`config.mk`:
```
export PLATFORM = asap7
export DESIGN_NAME = sensor_dht11_flat
export DESIGN_NICKNAME = d
export VERILOG_FILES = /design/src/rtl/sensor_dht11_if.sv /design/src/rtl/sensor_dht11.sv /design/src/flat_wrapper.sv
export SDC_FILE = /design/constraint.sdc
export NUM_CORES = 1
export LEC_CHECK = 0
export BUFFER_PORTS_ARGS = -buffer_cell BUFx4_ASAP7_75t_R
export CELL_PAD_IN_SITES_DETAIL_PLACEMENT = 1
export CELL_PAD_IN_SITES_GLOBAL_PLACEMENT = 2
export CORE_ASPECT_RATIO = 0.8
export CORE_MARGIN = 3
export CORE_UTILIZATION = 45
export CORNER = BC
export CTS_CLUSTER_DIAMETER = 50
export CTS_CLUSTER_SIZE = 8
export DETAILED_ROUTE_END_ITERATION = 8
export PLACE_DENSITY_LB_ADDON = 0.1
export SLEW_MARGIN = 20
export SYNTH_ARGS = -nofsm -noshare
export SYNTH_HDL_FRONTEND = slang
export SYNTH_SLANG_ARGS = --single-unit
```
`constraint.sdc`:
```
# times in ps, capacitances in fF
create_clock -name clock -period 490 [get_ports clock]
set_input_delay 98 -clock clock [delete_from_list [all_inputs] [get_ports clock]]
set_output_delay 98 -clock clock [all_outputs]
set_load 5 [all_outputs]
```
`src/rtl/sensor_dht11_if.sv`:
```
// Controller-facing bundle of sensor_dht11: start/abort requests in, frame bytes and status out.
// Handshake: a rising edge of i_sensor_en requests one read (edges seen while o_busy=1 are
// dropped, not queued); i_sensor_rst is a level abort. There is no ready: o_data_valid is a
// single-cycle pulse, and the five bytes plus o_crc_ok stay stable until the next pulse.
interface sensor_dht11_if;
  logic       i_sensor_en;
  logic       i_sensor_rst;
  logic [7:0] HUM_INT;
  logic [7:0] HUM_FLOAT;
  logic [7:0] TEMP_INT;
  logic [7:0] TEMP_FLOAT;
  logic [7:0] CRC;
  logic       o_data_valid;
  logic       o_crc_ok;
  logic       o_busy;
  logic       o_error;

  modport master (
    output i_sensor_en, i_sensor_rst,
    input  HUM_INT, HUM_FLOAT, TEMP_INT, TEMP_FLOAT, CRC,
    input  o_data_valid, o_crc_ok, o_busy, o_error
  );

  modport slave (
    input  i_sensor_en, i_sensor_rst,
    output HUM_INT, HUM_FLOAT, TEMP_INT, TEMP_FLOAT, CRC,
    output o_data_valid, o_crc_ok, o_busy, o_error
  );
endinterface

```
`src/rtl/sensor_dht11.sv`:
```
// DHT11 single-wire reader: host start pulse, response/bit timing on a µs counter,
// 40-bit frame capture and checksum, with timeout and synchronous abort.
module sensor_dht11 #(
  parameter int CLK_FREQ_HZ   = 50_000_000,
  parameter int START_LOW_US  = 18000,
  parameter int BIT_THRESH_US = 40,
  parameter int TIMEOUT_US    = 200
) (
  input  logic          clock,
  input  logic          reset_n,
  sensor_dht11_if.slave bus,
  input  logic          i_dht_data,
  output logic          o_dht_drive_low,
  output logic [2:0]    o_dbg_state
);

  localparam int TICK  = (CLK_FREQ_HZ / 1_000_000 > 0) ? CLK_FREQ_HZ / 1_000_000 : 1;
  localparam int PRE_W = (TICK > 1) ? $clog2(TICK) : 1;

  localparam logic [PRE_W-1:0] L_PRE_LAST = PRE_W'(TICK - 1);
  localparam logic [15:0]      L_START_US = 16'(START_LOW_US);
  localparam logic [15:0]      L_THRESH   = 16'(BIT_THRESH_US);
  localparam logic [15:0]      L_TIMEOUT  = 16'(TIMEOUT_US);

  typedef enum logic [2:0] {
    S_IDLE      = 3'd0,
    S_START_LOW = 3'd1,
    S_WAIT_RESP = 3'd2,
    S_RESP_LOW  = 3'd3,
    S_RESP_HIGH = 3'd4,
    S_BIT_LOW   = 3'd5,
    S_BIT_HIGH  = 3'd6,
    S_DONE      = 3'd7
  } state_t;

  state_t           r_state;
  logic             r_sync1;
  logic             r_sync2;
  logic             r_prev;
  logic             r_en_d;
  logic [PRE_W-1:0] r_pre;
  logic [15:0]      r_us;
  logic [39:0]      r_shift;
  logic [5:0]       r_bit_cnt;
  logic             r_drive_low;
  logic             r_busy;
  logic             r_error;
  logic             r_data_valid;
  logic             r_crc_ok;
  logic [7:0]       r_hum_int;
  logic [7:0]       r_hum_float;
  logic [7:0]       r_temp_int;
  logic [7:0]       r_temp_float;
  logic [7:0]       r_crc;

  logic       w_rise;
  logic       w_fall;
  logic       w_en_rise;
  logic       w_tick;
  logic       w_timeout;
  logic       w_bit;
  logic [7:0] w_sum;

  // Pin is asynchronous: two flops, then a third to detect edges on the clean copy.
  always_ff @(posedge clock or negedge reset_n) begin
    if (!reset_n) begin
      r_sync1 <= 1'b1;
      r_sync2 <= 1'b1;
      r_prev  <= 1'b1;
      r_en_d  <= 1'b0;
    end else begin
      r_sync1 <= i_dht_data;
      r_sync2 <= r_sync1;
      r_prev  <= r_sync2;
      r_en_d  <= bus.i_sensor_en;
    end
  end

  assign w_rise    = ~r_prev & r_sync2;
  assign w_fall    = r_prev & ~r_sync2;
  assign w_en_rise = bus.i_sensor_en & ~r_en_d;
  assign w_tick    = (r_pre == L_PRE_LAST);
  assign w_timeout = (r_us >= L_TIMEOUT);
  assign w_bit     = (r_us > L_THRESH);
  assign w_sum     = r_shift[39:32] + r_shift[31:24] + r_shift[23:16] + r_shift[15:8];

  // Timer runs freely every cycle; every state change below overrides it with a clear.
  always_ff @(posedge clock or negedge reset_n) begin
    if (!reset_n) begin
      r_state      <= S_IDLE;
      r_pre        <= '0;
      r_us         <= '0;
      r_shift      <= '0;
      r_bit_cnt    <= '0;
      r_drive_low  <= 1'b0;
      r_busy       <= 1'b0;
      r_error      <= 1'b0;
      r_data_valid <= 1'b0;
      r_crc_ok     <= 1'b0;
      r_hum_int    <= '0;
      r_hum_float  <= '0;
      r_temp_int   <= '0;
      r_temp_float <= '0;
      r_crc        <= '0;
    end else begin
      r_data_valid <= 1'b0;
      if (w_tick) begin
        r_pre <= '0;
        if (r_us != 16'hFFFF) r_us <= r_us + 16'd1;
      end else begin
        r_pre <= r_pre + 1'b1;
      end

      if (bus.i_sensor_rst) begin
        r_state     <= S_IDLE;
        r_drive_low <= 1'b0;
        r_busy      <= 1'b0;
        r_pre       <= '0;
        r_us        <= '0;
      end else begin
        case (r_state)
          S_IDLE: begin
            // Busy is held through DONE and drops here, one cycle after the valid pulse.
            r_busy <= 1'b0;
            if (w_en_rise) begin
              r_error     <= 1'b0;
              r_busy      <= 1'b1;
              r_drive_low <= 1'b1;
              r_state     <= S_START_LOW;
              r_pre       <= '0;
              r_us        <= '0;
            end
          end
          S_START_LOW: begin
            if (r_us >= L_START_US) begin
              r_drive_low <= 1'b0;
              r_state     <= S_WAIT_RESP;
              r_pre       <= '0;
              r_us        <= '0;
            end
          end
          S_WAIT_RESP: begin
            if (w_fall) begin
              r_state <= S_RESP_LOW;
              r_pre   <= '0;
              r_us    <= '0;
            end else if (w_timeout) begin
              r_error <= 1'b1;
              r_busy  <= 1'b0;
              r_state <= S_IDLE;
              r_pre   <= '0;
              r_us    <= '0;
            end
          end
          S_RESP_LOW: begin
            if (w_rise) begin
              r_state <= S_RESP_HIGH;
              r_pre   <= '0;
              r_us    <= '0;
            end else if (w_timeout) begin
              r_error <= 1'b1;
              r_busy  <= 1'b0;
              r_state <= S_IDLE;
              r_pre   <= '0;
              r_us    <= '0;
            end
          end
          S_RESP_HIGH: begin
            if (w_fall) begin
              r_bit_cnt <= '0;
              r_state   <= S_BIT_LOW;
              r_pre     <= '0;
              r_us      <= '0;
            end else if (w_timeout) begin
              r_error <= 1'b1;
              r_busy  <= 1'b0;
              r_state <= S_IDLE;
              r_pre   <= '0;
              r_us    <= '0;
            end
          end
          S_BIT_LOW: begin
            if (w_rise) begin
              r_state <= S_BIT_HIGH;
              r_pre   <= '0;
              r_us    <= '0;
            end else if (w_timeout) begin
              r_error <= 1'b1;
              r_busy  <= 1'b0;
              r_state <= S_IDLE;
              r_pre   <= '0;
              r_us    <= '0;
            end
          end
          S_BIT_HIGH: begin
            // The high-phase length decides the bit; the sensor's trailing low after bit 40 is ignored.
            if (w_fall) begin
              r_shift   <= {r_shift[38:0], w_bit};
              r_bit_cnt <= r_bit_cnt + 6'd1;
              r_state   <= (r_bit_cnt == 6'd39) ? S_DONE : S_BIT_LOW;
              r_pre     <= '0;
              r_us      <= '0;
            end else if (w_timeout) begin
              r_error <= 1'b1;
              r_busy  <= 1'b0;
              r_state <= S_IDLE;
              r_pre   <= '0;
              r_us    <= '0;
            end
          end
          S_DONE: begin
            r_hum_int    <= r_shift[39:32];
            r_hum_float  <= r_shift[31:24];
            r_temp_int   <= r_shift[23:16];
            r_temp_float <= r_shift[15:8];
            r_crc        <= r_shift[7:0];
            r_crc_ok     <= (w_sum == r_shift[7:0]);
            r_data_valid <= 1'b1;
            r_state      <= S_IDLE;
            r_pre        <= '0;
            r_us         <= '0;
          end
          default: begin
            r_state     <= S_IDLE;
            r_drive_low <= 1'b0;
            r_busy      <= 1'b0;
          end
        endcase
      end
    end
  end

  assign o_dht_drive_low  = r_drive_low;
  assign o_dbg_state      = r_state;
  assign bus.HUM_INT      = r_hum_int;
  assign bus.HUM_FLOAT    = r_hum_float;
  assign bus.TEMP_INT     = r_temp_int;
  assign bus.TEMP_FLOAT   = r_temp_float;
  assign bus.CRC          = r_crc;
  assign bus.o_data_valid = r_data_valid;
  assign bus.o_crc_ok     = r_crc_ok;
  assign bus.o_busy       = r_busy;
  assign bus.o_error      = r_error;

endmodule

```
`src/flat_wrapper.sv`:
```
// flat-port wrapper written by rule: the top's interface ports become plain ports
module sensor_dht11_flat 
#(
  parameter int CLK_FREQ_HZ   = 50_000_000,
  parameter int START_LOW_US  = 18000,
  parameter int BIT_THRESH_US = 40,
  parameter int TIMEOUT_US    = 200
)
  (clock, reset_n, i_dht_data, o_dht_drive_low, o_dbg_state, bus_i_sensor_en, bus_i_sensor_rst, bus_HUM_INT, bus_HUM_FLOAT, bus_TEMP_INT, bus_TEMP_FLOAT, bus_CRC, bus_o_data_valid, bus_o_crc_ok, bus_o_busy, bus_o_error);
  sensor_dht11_if bus_i ();
  input  logic clock;
  input  logic reset_n;
  input  logic i_dht_data;
  output logic o_dht_drive_low;
  output logic [2:0] o_dbg_state;
  input wire logic [$bits(bus_i.i_sensor_en)-1:0] bus_i_sensor_en;
  input wire logic [$bits(bus_i.i_sensor_rst)-1:0] bus_i_sensor_rst;
  output wire logic [$bits(bus_i.HUM_INT)-1:0] bus_HUM_INT;
  output wire logic [$bits(bus_i.HUM_FLOAT)-1:0] bus_HUM_FLOAT;
  output wire logic [$bits(bus_i.TEMP_INT)-1:0] bus_TEMP_INT;
  output wire logic [$bits(bus_i.TEMP_FLOAT)-1:0] bus_TEMP_FLOAT;
  output wire logic [$bits(bus_i.CRC)-1:0] bus_CRC;
  output wire logic [$bits(bus_i.o_data_valid)-1:0] bus_o_data_valid;
  output wire logic [$bits(bus_i.o_crc_ok)-1:0] bus_o_crc_ok;
  output wire logic [$bits(bus_i.o_busy)-1:0] bus_o_busy;
  output wire logic [$bits(bus_i.o_error)-1:0] bus_o_error;
  assign bus_i.i_sensor_en = bus_i_sensor_en;
  assign bus_i.i_sensor_rst = bus_i_sensor_rst;
  assign bus_HUM_INT = bus_i.HUM_INT;
  assign bus_HUM_FLOAT = bus_i.HUM_FLOAT;
  assign bus_TEMP_INT = bus_i.TEMP_INT;
  assign bus_TEMP_FLOAT = bus_i.TEMP_FLOAT;
  assign bus_CRC = bus_i.CRC;
  assign bus_o_data_valid = bus_i.o_data_valid;
  assign bus_o_crc_ok = bus_i.o_crc_ok;
  assign bus_o_busy = bus_i.o_busy;
  assign bus_o_error = bus_i.o_error;
  sensor_dht11 #(.CLK_FREQ_HZ(CLK_FREQ_HZ), .START_LOW_US(START_LOW_US), .BIT_THRESH_US(BIT_THRESH_US), .TIMEOUT_US(TIMEOUT_US)) u_core (.clock(clock), .reset_n(reset_n), .bus(bus_i), .i_dht_data(i_dht_data), .o_dht_drive_low(o_dht_drive_low), .o_dbg_state(o_dbg_state));
endmodule
```
# Word level (Yosys, flattened, before mapping)
# Cells that the tools add are included.
dict set report op_classes {
  reduce_logical 14
  bitwise 7
  n_mul 0
  n_eq_ne 20
  addsub 6
  n_lt_le_gt_ge 3
  div_mod_pow 0
  n_mux 48
  shifts 0
}
# op count
set ops {}
lappend ops {{two-way mux 16 bit} 8}
lappend ops {{one-hot mux 16 bit (5 select lines)} 1}
lappend ops {{two-way mux 6 bit} 9}
lappend ops {{one-hot mux 6 bit (5 select lines)} 1}
lappend ops {{two-way mux 3 bit} 9}
lappend ops {{adder 8 bit} 3}
lappend ops {{one-hot mux 3 bit (8 select lines)} 1}
lappend ops {{adder 16 x 1 -> 16 bit, second input constant} 1}
lappend ops {{>= comparator 16 x 15 -> 1 bit, second input constant} 1}
lappend ops {{>= comparator 16 x 8 -> 1 bit, second input constant} 1}
lappend ops {{greater-than comparator 16 x 6 -> 1 bit, second input constant} 1}
lappend ops {{!= test 16 bit, second input constant} 1}
lappend ops {{two-way mux 1 bit} 14}
lappend ops {{adder 6 x 1 -> 6 bit, second input constant} 2}
lappend ops {{equality test 3 bit, second input constant} 4}
lappend ops {{equality test 6 bit, second input constant} 2}
lappend ops {{one-hot mux 6 bit (2 select lines)} 1}
lappend ops {{AND reduction 3 bit} 3}
lappend ops {{equality test 8 bit} 1}
lappend ops {{equality test 3 x 2 -> 1 bit, second input constant} 2}
lappend ops {{!= test 2 x 1 -> 1 bit, second input constant} 3}
lappend ops {{!= test 3 x 2 -> 1 bit, second input constant} 2}
lappend ops {{!= test 3 bit, second input constant} 2}
lappend ops {{one-hot mux 1 bit (3 select lines)} 2}
lappend ops {{15 further kinds} 23}
dict set report totals {
  reg_bits 120
  latchBits 0
  mem_bits_rw 0
  out_inout_bits 48
  memories 0
  mem_bits_ro 0
}

# Longest topological paths before layout
# Gate-level depths: netlist of the first run.
dict set report logic_depth {
  ltp_word 7
  depth_mapped 11
  ltp_nobuf 11
}

# Worst setup path before layout of the first run
# OpenSTA, ideal clock, no wires.
dict set report synth_timing {
  path_type {register -> register}
  from {register u_core.r_shift[17]}
  to {register u_core.r_crc_ok, in the netlist u_core.bus.o_crc_ok}
  arrival_ps 332.2
  slack_ps 143.0
  setup_ps 14.9
  stages_incl_launch_ff 11
  period_less_slack_ps 347.0
  cell_sequence {DFFASRHQNx1 > INVx1 > FAx1 > FAx1 > NAND2x1 > FAx1 > XOR2x2 > XNOR2x2 > AND5x1 > AND5x1 > AO22x1}
}
dict set report synth_via {
  elab_chain_cells 3
}
# item line
set synth_lines {}
lappend synth_lines {{start, declared} sensor_dht11.sv:43} ;# logic [39:0] r_shift;
lappend synth_lines {{start signal, assigned} sensor_dht11.sv:198} ;# r_shift <= {r_shift[38:0], w_bit};
lappend synth_lines {{adder 8 bit (2 in series)} sensor_dht11.sv:85} ;# assign w_sum = r_shift[39:32] + r_shift[31:24] + r_shift[23:16] + r_shift[15:8];
lappend synth_lines {{equality test 8 bit} sensor_dht11.sv:217} ;# r_crc_ok <= (w_sum == r_shift[7:0]);
lappend synth_lines {{end signal, assigned} sensor_dht11.sv:217}
lappend synth_lines {{end, declared} sensor_dht11.sv:49} ;# logic r_crc_ok;
# Every way passes these cells.
# A chain may end at the register's enable or synchronous reset.

# Worst setup path in the final report of the first run
# Same ends and word-level chain as after synthesis.

==> results of run 1 <==
## cell usage in the layout (no fill, tap or decap), types with 4 or more instances in the layout
cell / instances
AND3x1: 32
AND4x1: 5
OR3x1: 37
OA21x2: 78
FAx1: 14
XNOR2x2: 20
DFFASRHQNx1: 120
OR2x2: 10
BUFx10: 16
OA211x2: 10
OAI21x1: 12
AO21x1: 39
BUFx12: 4
NAND2x1: 36
AO32x1: 4
BUFx3: 8
BUFx4: 53
AND2x2: 14
OR4x1: 9
XOR2x2: 10
BUFx8: 4
NOR2x1: 4
TIEHIx1: 120
INVx1: 100
AOI21x1: 16
## final timing paths
kind,from,end,slack [ps]
max reg2reg,u_core.r_shift[17],u_core.bus.o_crc_ok,117
min reg2reg,u_core.r_sync1,u_core.r_sync2,33
min in group asynchronous,reset_n,u_core.r_pre[2],45
max,u_core.r_shift[17],u_core.bus.o_crc_ok,117
min,u_core.r_sync1,u_core.r_sync2,33
max in group asynchronous,reset_n,u_core.r_prev,349
## worst max-delay path, cell delays in order (launching register included)
cell	delay (ps)
DFFASRHQNx1	39
INVx1	19
FAx1	55
FAx1	68
NAND2x1	25
FAx1	43
XOR2x2	31
AND5x1	30
AND5x1	30
AO22x1	17
## report_power, final
part,internal [uW],switching [uW],leakage (uW)
clock,293,154,0.00504
combinational,30.9,51.1,0.0414
sequential,262,6.64,0.0133
total,585,212,0.0597
## cells by family (layout without fill, tap and decap cells)
logic type / Yosys count / after routing
other cells: 1 / 120
compound gates: 168 / 168
buf+inv: 135 / 193
fa+ha+maj: 16 / 16
simple gates: 157 / 157
flops: 120 / 120
xor+xnor: 30 / 30
## synthesized netlist by cell type (all sizes together), types with 2 or more instances
cell type,n
NOR3,3
AO211,2
NOR2,4
AO21,39
OR2,10
XOR2,10
AND3,33
INV,100
AND5,3
MAJ,2
OR3,37
FA,14
OR4,9
OA211,10
OA21,78
DFFASRHQN,120
AND2,15
OAI21,12
XNOR2,20
AOI21,16
AO32,4
OR5,2
BUF,35
NAND2,36
AND4,5
## sequential cells by signal, indices dropped and copies added (netlist names)
name	flops
u_core.r_sync2	1
u_core.bus.o_data_valid	1
u_core.r_pre	6
u_core.bus.o_busy	1
u_core.r_shift	40
u_core.bus.o_error	1
u_core.r_en_d	1
u_core.o_dht_drive_low	1
u_core.bus.HUM_FLOAT	8
u_core.bus.o_crc_ok	1
u_core.r_sync1	1
u_core.r_bit_cnt	6
u_core.r_prev	1
u_core.bus.CRC	8
u_core.r_us	16
u_core.bus.TEMP_INT	8
u_core.o_dbg_state	3
u_core.bus.HUM_INT	8
u_core.bus.TEMP_FLOAT	8
## routing by layer
| metal | track usage | up-vias |
|---|---|---|
| M5 | 0.01268 | 0 |
| M6 | 0 | 0 |
| M2 | 0.1427 | 3656 |
| M3 | 0.1036 | 267 |
| M4 | 0.02266 | 39 |
| M1 | - | 2253 |
| M7 | 0 | - |
## metrics by stage
step / worst slack [ps] / total power, uW / instances / util / hold WS, ps
after floorplan: 143.0 / 328.4 / 746 / - / 30.83
after global placement: 127.1 / 354.7 / 864 / 0.5245 / 32.02
after detailed placement: 120.8 / 355.4 / 864 / 0.5245 / 32.98
after CTS: 117.4 / 800.6 / 895 / 0.5520 / 33.10
after global routing: 104.0 / 820.1 / 896 / 0.5536 / 34.45
final: 117.4 / 797.4 / 896 / 0.5536 / 32.83
## area by class of cell
class	instances	area [um2]	area share
tie cells	120	5.249	0.04776
flip-flops and latches	120	45.49	0.4139
clock buffers	27	5.147	0.04683
well taps	92	2.683	0.02441
clock inverters	4	0.3208	0.002919
repair buffers	62	6.474	0.05890
multi-input cells	371	40.17	0.3655
inverters	100	4.374	0.03980
==> results by group, run 1 <==
Clock tree
  • Num CTS Buffers: 17
  • Post-CTS Hold Fix Bufs: 0
  • Clk buf depth: 2
  • Clock root buffer: BUFx4
  • Postcts setup bufs: 0
  • Latest clock arrival within the worst-skew pair: 62 ps
  • CTS sink cnt: 120
  • CTS clock-pin slew for the worst setup and hold paths: 11 ps
  • PostCTS Resize Cnt: 0
  • CTS tree: built
  • H-tree depth: 4

Worst setup path
  • Worst path arrival time: 419 ps
  • Reg2reg path depth: 9
  • Crit Path Class: flop to flop
  • Critical path data required time: 536 ps
  • Setup crit end kind: flop
  • CP Launch Type: flop
  • Critical path peak fanout: 4

Min path
  • Hold depth: 1
  • Min-delay worst type: flop to flop

Timing
  • Fin. max-slew vios: 0
  • Clock skew: 4.123 ps
  • Rel. slew slack: 0.4582
  • Slew @ Worst Pin: 173.4 ps
  • Final hold violation count: 0
  • RSZ-0062 raised after global routing: no
  • Finish-stage setup viols: 0
  • Tmin final: 372.6 ps
  • Setup_tns: 0 ps
  • Max Fclk: 2684 MHz
  • Final worst-path cycle share: 0.7604

Floorplanning
  • Die height: 18.84 um
  • Rows: 46
  • Core area: 198.5 um2
  • I/O pins: 53
  • Die ar.: 415.3 um2
  • Die Wd: 22.05 um
  • Initial Utilization: 0.4670

Detailed routing
  • DRT Pass-1 Iters: 3
  • Routed length on M3: 910 um
  • Remaining DRCs: 0
  • Avg WL per Cell: 2.188 um
  • DR top layer: M5
  • Vias: 6215
  • Detail Route M4 WL: 167 um
  • Routed Antenna Nets: 0
  • Iteration-0 DRC Markers: 228
  • Avg Vias per Cell: 6.936
  • M2 wire length: 848 um
  • DRT Wirelength: 1960 um

Placed design
  • Number of port buffers: 52
  • Final HPWL DP: 1413 um
  • Post-DP Area: 104.1 um2
  • Routability cong.: 0.5289

Yosys
  • Post-synth top area cell: DFFASRHQNx1
  • Top_reg_cell synth: DFFASRHQNx1
  • Distinct cell type count after synthesis: 37
  • Post-Syn Instances: 627
  • Largest cells by area after synthesis: DFFASRHQNx1 (49%), OA21x2 (8.6%), INVx1 (4.7%), AO21x1 (3.7%), OR3x1 (3.5%)
  • XOR/XNOR Fraction of Synth Area: 0.05189
  • Compound-gate portion of the synthesized area: 0.1926
  • Synthesized area: 92.71 um2
  • Largest family of logic cells by synthesized area: compound AO/OA/AOI/OAI gates
  • Async SR Flop Fraction: 1.000
  • Register area share after synthesis: 0.4906
  • Post-synthesis register bit count: 120
  • Synth warn: 1
  • Simple-Gate Fraction of Synth Area: 0.1551
  • Share of the synthesized area in the top cell type: 0.4906
  • Post-synthesis area per instance: 0.1479 um2
  • Adder-cell share of the synthesized area: 0.03365

GRT
  • Vias in the first global route: 5781
  • Largest net degree at the start of global routing: 94
  • Total gr overflow: 0
  • Global-route wire length before repair: 3130 um
  • GRT Total Usage: 0.05748

Run status
  • Status: complete, no violations

Job
  • Max Cap Viol: 0

Finish
  • Post-route design area: 109.9 um2
  • Area Overhead vs Synth: 18.54%
  • Final nets: 811
  • Share of layout cells above drive strength 1: 0.3022
  • Antenna diodes: 0
  • Layout fillers: 1352

Power and ir drop
  • Static leakage: 0.05971 uW
  • Pwr Density: 7256 mW/mm2
  • VDD IR max: 3.002 mV
(Power assumes the default switching activity.)
==> run 2, diff against run 1 <==
- CORE_UTILIZATION: 45 -> 38
- clock period: 490 -> 333 ps (I/O delays scaled with it)
==> results by group, run 2 (synthesized netlist as in run 1, its figures left out) <==
Worst setup path
  • Critical path data required time: 379 ps (was 536 ps)
  • Critical Path Most Common Cell: FAx1 (unchanged)
  • Critical path capture point: u_core.bus.o_crc_ok (unchanged)
  • Reg2reg path depth: 11 (was 9)
  • CP Cell Sequence: INVx2, FAx1, FAx1, BUFx3, NAND2x2, FAx1, XOR2x2, XNOR2x2, AND5x1, AND5x1, AO22x1 (was INVx1, FAx1, FAx1, NAND2x1, FAx1, XOR2x2, AND5x1, AND5x1, AO22x1)
  • Critical path peak fanout: 2 (was 4)
  • CP Launch Point: u_core.r_shift[17] (unchanged)
  • Flop2flop setup slack: 8 ps (was 117 ps)
  • R2r endpoint: u_core.bus.o_crc_ok (unchanged)
  • Crit path largest cell delay: 50 ps (was 68 ps)
  • Crit Path Class: flop to flop (unchanged)
  • Crit path max-delay cell type: FAx1 (unchanged)
  • Setup crit end kind: flop (unchanged)
  • RR Startpoint: u_core.r_shift[17] (unchanged)
  • Worst path arrival time: 371 ps (was 419 ps)
  • CP Launch Type: flop (unchanged)

Finish
  • Most frequent cells in the layout: DFFASRHQNx1 (120), TIEHIx1 (120), INVx1 (96) (was DFFASRHQNx1 (120), TIEHIx1 (120), INVx1 (100))
  • Layout fillers: 1493 (was 1352)
  • Post-route design area: 111.6 um2 (was 109.9 um2)
  • Top reg by flops: u_core.r_shift (unchanged)
  • Antenna diodes: 0 (unchanged)
  • Max reg flops: 40 (unchanged)
  • Final nets: 830 (was 811)
  • Share of layout cells above drive strength 1: 0.3244 (was 0.3022)
  • Area Overhead vs Synth: 20.41% (was 18.54%)
  • Top flop regs: u_core.r_shift (40), u_core.r_us (16) (unchanged)

Placed design
  • Post-DP Area: 105.1 um2 (was 104.1 um2)
  • Routability cong.: 0.5388 (was 0.5289)
  • Post-place setup slack: -19.76 ps (was 120.8 ps)
  • Number of port buffers: 52 (unchanged)
  • Final HPWL DP: 1539 um (was 1413 um)

Timing
  • Slew @ Worst Pin: 159.2 ps (was 173.4 ps)
  • Clock skew: 5.215 ps (was 4.123 ps)
  • Final WS setup: 7.965 ps (was 117.4 ps)
  • Finish-stage setup viols: 0 (unchanged)
  • RSZ-0062 raised after global routing: yes (was no)
  • Final worst-path cycle share: 0.9761 (was 0.7604)
  • Final hold violation count: 0 (unchanged)
  • Tmin final: 325.0 ps (was 372.6 ps)
  • Max Fclk: 3077 MHz (was 2684 MHz)
  • Fin. max-slew vios: 0 (unchanged)
  • Rel. slew slack: 0.5026 (was 0.4582)

GRT
  • Grt M4 use: 0.02141 (was 0.02266)
  • Vias in the first global route: 6038 (was 5781)
  • Global-route wire length before repair: 3333 um (was 3130 um)
  • GRT Total Usage: 0.05452 (was 0.05748)
  • Total gr overflow: 0 (unchanged)
  • GR peak layer: M2 (unchanged)
  • Largest net degree at the start of global routing: 52 (was 94)
  • M3 Track Usage GR: 0.09729 (was 0.1036)
  • M2 Use GR: 0.1368 (was 0.1427)

Floorplanning
  • Core area: 234.7 um2 (was 198.5 um2)
  • Rows: 50 (was 46)
  • Die Wd: 23.46 um (was 22.05 um)
  • I/O pins: 53 (unchanged)
  • Die ar.: 468.6 um2 (was 415.3 um2)
  • Initial Utilization: 0.3950 (was 0.4670)
  • Die height: 19.97 um (was 18.84 um)

Clock tree
  • CTS sink cnt: 120 (unchanged)
  • Clock root buffer: BUFx4 (unchanged)
  • Latest clock arrival within the worst-skew pair: 63 ps (was 62 ps)
  • CTS clock-pin slew for the worst setup and hold paths: 12 ps (was 11 ps)
  • H-tree depth: 4 (unchanged)
  • Clk buf depth: 2 (unchanged)
  • Num CTS Buffers: 17 (unchanged)
  • CTS tree: built (unchanged)

Min path
  • Min-delay worst type: primary input to flop (was flop to flop)
  • Hold Path Origin: i_dht_data (was u_core.r_sync1)

Power and ir drop
  • Static leakage: 0.06176 uW (was 0.05971 uW)
  • Pwr Density: 10500 mW/mm2 (was 7256 mW/mm2)
  • VDD IR max: 3.499 mV (was 3.002 mV)
  • Total power: 1172 uW (was 797.4 uW)

Detailed routing
  • DRT Wirelength: 2111 um (was 1960 um)
  • Iteration-0 DRC Markers: 166 (was 228)
  • Avg WL per Cell: 2.287 um (was 2.188 um)
  • Routed Antenna Nets: 0 (unchanged)
  • Vias: 6399 (was 6215)
  • DRT Pass-1 Iters: 4 (was 3)
  • Remaining DRCs: 0 (unchanged)
  • Avg Vias per Cell: 6.933 (was 6.936)

Run status
  • Status: complete, no violations (unchanged)

Job
  • Max Cap Viol: 0 (unchanged)
[run 2: metrics by stage]
step           hold slack (ps)  utilization  setup TNS (ps)  instances
4_1_cts                  6.342       0.4733               0        917
6_report                 7.299       0.4756               0        923
3_5_place_dp             31.34       0.4477          -19.76        880
2_1_floorplan            30.83            -               0        746
3_3_place_gp             31.47       0.4477          -6.351        880
5_1_grt                  3.151       0.4756          -3.697        923
[run 2: routing by layer]
layer	wire, um	part of all wire
M7	0	0
M6	0	0
M5	33	0.016
M4	179	0.085
M3	942	0.45
M2	955	0.45
[run 2: final cells by class]
cell class              instances  area (um2)  area share
tie cells                     120       5.249     0.04702
flip-flops and latches        120       45.49      0.4075
repair buffers                 81       7.902     0.07078
multi-input cells             371       40.23      0.3603
clock inverters                 4      0.3208    0.002873
inverters                     100       4.432     0.03970
well taps                     100       2.916     0.02612
clock buffers                  27       5.103     0.04571
[run 2: where the power goes]
part	switching, uW	leakage (uW)	internal [uW]
sequential	10.0	0.0133	385
clock	228	0.00501	428
combinational	76.4	0.0434	44.6
[run 2: how the worst min path moves through the flow]
stage | endpoint | depth (start not counted) | slack [ps]
finish | u_core.r_sync1 | 1 | 7
floorplan | u_core.r_sync2 | 1 | 31
global placement | u_core.r_sync2 | 1 | 31
global route | u_core.r_sync1 | 1 | 3
detailed placement | u_core.r_sync2 | 1 | 31
CTS | u_core.r_sync1 | 1 | 6
[run 2: worst max-delay path: cells and delay by family, from the launching register on]
kind | cells | cell delay (ps)
flops | 1 | 42
compound gates | 1 | 16
simple gates | 3 | 61
fa+ha+maj | 3 | 107
xor+xnor | 2 | 49
buf+inv | 2 | 31
[run 2: what timing repair did]
action	CTS	global route
pin swaps	9	9
hold buffers	0	0
setup buffers	6	6
endpoints found under the setup margin	1	1
resized for setup	1	1
==> run 3, diff against run 2 <==
- PLACE_DENSITY_LB_ADDON: 0.1 -> 0.05
- SETUP_SLACK_MARGIN: unset -> 30.0
==> results by group, run 3 (synthesized netlist as in run 1, its figures left out) <==
Run status
  • Status: complete, no violations (unchanged)

Floorplanning
  • Initial Utilization: 0.3950 (unchanged)
  • Die ar.: 468.6 um2 (unchanged)
  • Die height: 19.97 um (unchanged)
  • Rows: 50 (unchanged)
  • Die Wd: 23.46 um (unchanged)
  • Core area: 234.7 um2 (unchanged)
  • I/O pins: 53 (unchanged)

Clock tree
  • CTS clock-pin slew for the worst setup and hold paths: 11 ps (was 12 ps)
  • Num CTS Buffers: 17 (unchanged)
  • CTS tree: built (unchanged)
  • Post-CTS Hold Fix Bufs: 0 (unchanged)
  • Clock root buffer: BUFx4 (unchanged)
  • H-tree depth: 4 (unchanged)
  • Clk buf depth: 2 (unchanged)
  • Latest clock arrival within the worst-skew pair: 62 ps (was 63 ps)
  • CTS sink cnt: 120 (unchanged)

Power and ir drop
  • Combinational share of power: 0.104 (was 0.103)
  • Total power: 1157 uW (was 1172 uW)
  • Pwr Density: 10390 mW/mm2 (was 10500 mW/mm2)
  • Sequential share of power: 0.341 (was 0.337)
  • Clock share of power: 0.554 (was 0.560)
  • Int Power: 844.6 uW (was 858.0 uW)
  • Static leakage: 0.06161 uW (was 0.06176 uW)
  • Switching share of power: 0.2699 (was 0.2681)
  • Psw: 312.2 uW (was 314.3 uW)
  • VDD IR max: 4.062 mV (was 3.499 mV)

Detailed routing
  • Avg WL per Cell: 2.259 um (was 2.287 um)
  • Iteration-0 DRC Markers: 137 (was 166)
  • Remaining DRCs: 0 (unchanged)
  • DRT Wirelength: 2074 um (was 2111 um)
  • Routed Antenna Nets: 0 (unchanged)
  • Avg Vias per Cell: 6.865 (was 6.933)
  • DRT Pass-1 Iters: 4 (unchanged)
  • Vias: 6302 (was 6399)

Finish
  • Area Overhead vs Synth: 20.10% (was 20.41%)
  • Layout fillers: 1471 (was 1493)
  • Final nets: 826 (was 830)
  • Share of layout cells above drive strength 1: 0.3227 (was 0.3244)
  • Max reg flops: 40 (unchanged)
  • Most frequent cells in the layout: DFFASRHQNx1 (120), TIEHIx1 (120), INVx1 (94) (was DFFASRHQNx1 (120), TIEHIx1 (120), INVx1 (96))
  • Area of the multi-input gates: 40.23 um2 (unchanged)
  • Antenna diodes: 0 (unchanged)
  • Top reg by flops: u_core.r_shift (unchanged)
  • Sequential Area: 45.49 um2 (unchanged)
  • Top flop regs: u_core.r_shift (40), u_core.r_us (16) (unchanged)

Min path
  • Min-delay worst type: primary input to flop (unchanged)

GRT
  • Global-route wire length before repair: 3272 um (was 3333 um)
  • Largest net degree at the start of global routing: 50 (was 52)
  • Total gr overflow: 0 (unchanged)
  • Vias in the first global route: 5791 (was 6038)
  • GRT Total Usage: 0.05367 (was 0.05452)

Timing
  • Final worst-path cycle share: 0.9728 (was 0.9761)
  • Setup_tns: 0 ps (unchanged)
  • RSZ-0062 raised after global routing: yes (unchanged)
  • Final hold violation count: 0 (unchanged)
  • Slew @ Worst Pin: 156.9 ps (was 159.2 ps)
  • Clock skew: 3.783 ps (was 5.215 ps)
  • Max Fclk: 3087 MHz (was 3077 MHz)
  • Finish-stage setup viols: 0 (unchanged)
  • Tmin final: 324.0 ps (was 325.0 ps)
  • Rel. slew slack: 0.5098 (was 0.5026)
  • Fin. max-slew vios: 0 (unchanged)

Placed design
  • Number of port buffers: 52 (unchanged)
  • Routability cong.: 0.5260 (was 0.5388)
  • Final HPWL DP: 1487 um (was 1539 um)

Worst setup path
  • Critical path peak fanout: 2 (unchanged)
  • CP Launch Type: flop (unchanged)
  • Flop2flop setup slack: 9 ps (was 8 ps)
  • Crit Path Class: flop to flop (unchanged)
  • Critical path data required time: 378 ps (was 379 ps)
  • Worst path arrival time: 369 ps (was 371 ps)
  • Setup crit end kind: flop (unchanged)

Job
  • Max Cap Viol: 0 (unchanged)
run 3: changes by cell type in the layout (fill, tap and decap cells not counted), sizes merged:
cell	change
INV	+1
BUF	-6
run 3: path summary, 6_finish.rpt:
check,cells past startpoint,end,from
min reg2reg,1,u_core.r_sync2,u_core.r_sync1
min,1,u_core.r_sync1,i_dht_data
max reg2reg,10,u_core.bus.o_crc_ok,u_core.r_shift[17]
min in group asynchronous,1,u_core.r_pre[2],reset_n
max in group asynchronous,2,u_core.bus.TEMP_INT[1],reset_n
max,10,u_core.bus.o_crc_ok,u_core.r_shift[17]
run 3: final cells by class:
type | count | share of cell area
sequential | 120 | 0.4085
multi-input combinational | 371 | 0.3613
timing repair buffer | 77 | 0.06940
tie | 120 | 0.04714
clock buffer | 25 | 0.04400
inverter | 100 | 0.04007
tap | 100 | 0.02619
clock inverter | 5 | 0.003404
run 3: what timing repair did:
item | 4_1_cts | 5_1_grt
setup endpoints to repair | 2 | 1
gates resized for setup | 2 | 2
endpoints found under the hold margin | 0 | 0
cloned | 0 | 0
pin swaps | 4 | 8
setup buffers | 5 | 5
run 3: worst max-delay path, stage by stage, from the launching register on:
cell         delay (ps)
DFFASRHQNx1          43
INVx2                11
FAx1                 49
FAx1                 38
BUFx3                20
NAND2x2               9
FAx1                 37
XOR2x2               28
AND5x1               30
AND5x1               26
AO22x1               16
run 3: stage by stage:
stage / area, um2 / hold slack [ps] / worst slack, ps / cells / util
floorplan: 97.96 / 30.83 / 7.111 / 746 / -
global placement: 105.1 / 31.80 / 4.161 / 878 / 0.4477
detailed placement: 105.1 / 32.09 / -5.715 / 878 / 0.4477
CTS: 110.9 / 6.449 / 0.8936 / 913 / 0.4724
global route: 111.3 / 4.384 / -1.867 / 918 / 0.4743
finish: 111.3 / 8.532 / 9.043 / 918 / 0.4743
run 3: metal layers:
metal | global-route usage | wire length [um] | vias to the layer above | share of wire
M7 | 0 | 0 | - | 0
M1 | - | - | 2281 | -
M6 | 0 | 0 | 0 | 0
M5 | 0.01155 | 34 | 0 | 0.016
M4 | 0.01824 | 142 | 46 | 0.068
M3 | 0.09660 | 944 | 248 | 0.46
M2 | 0.1359 | 952 | 3727 | 0.46
run 3: power groups by stage:
stage | clock [uW] | sequential [uW] | combinational (uW)
2_1_floorplan | 0 | 399 | 83.9
3_3_place_gp | 0 | 402 | 121
5_1_grt | 670 | 396 | 128
6_report | 641 | 395 | 121
4_1_cts | 650 | 395 | 122
3_5_place_dp | 0 | 403 | 122
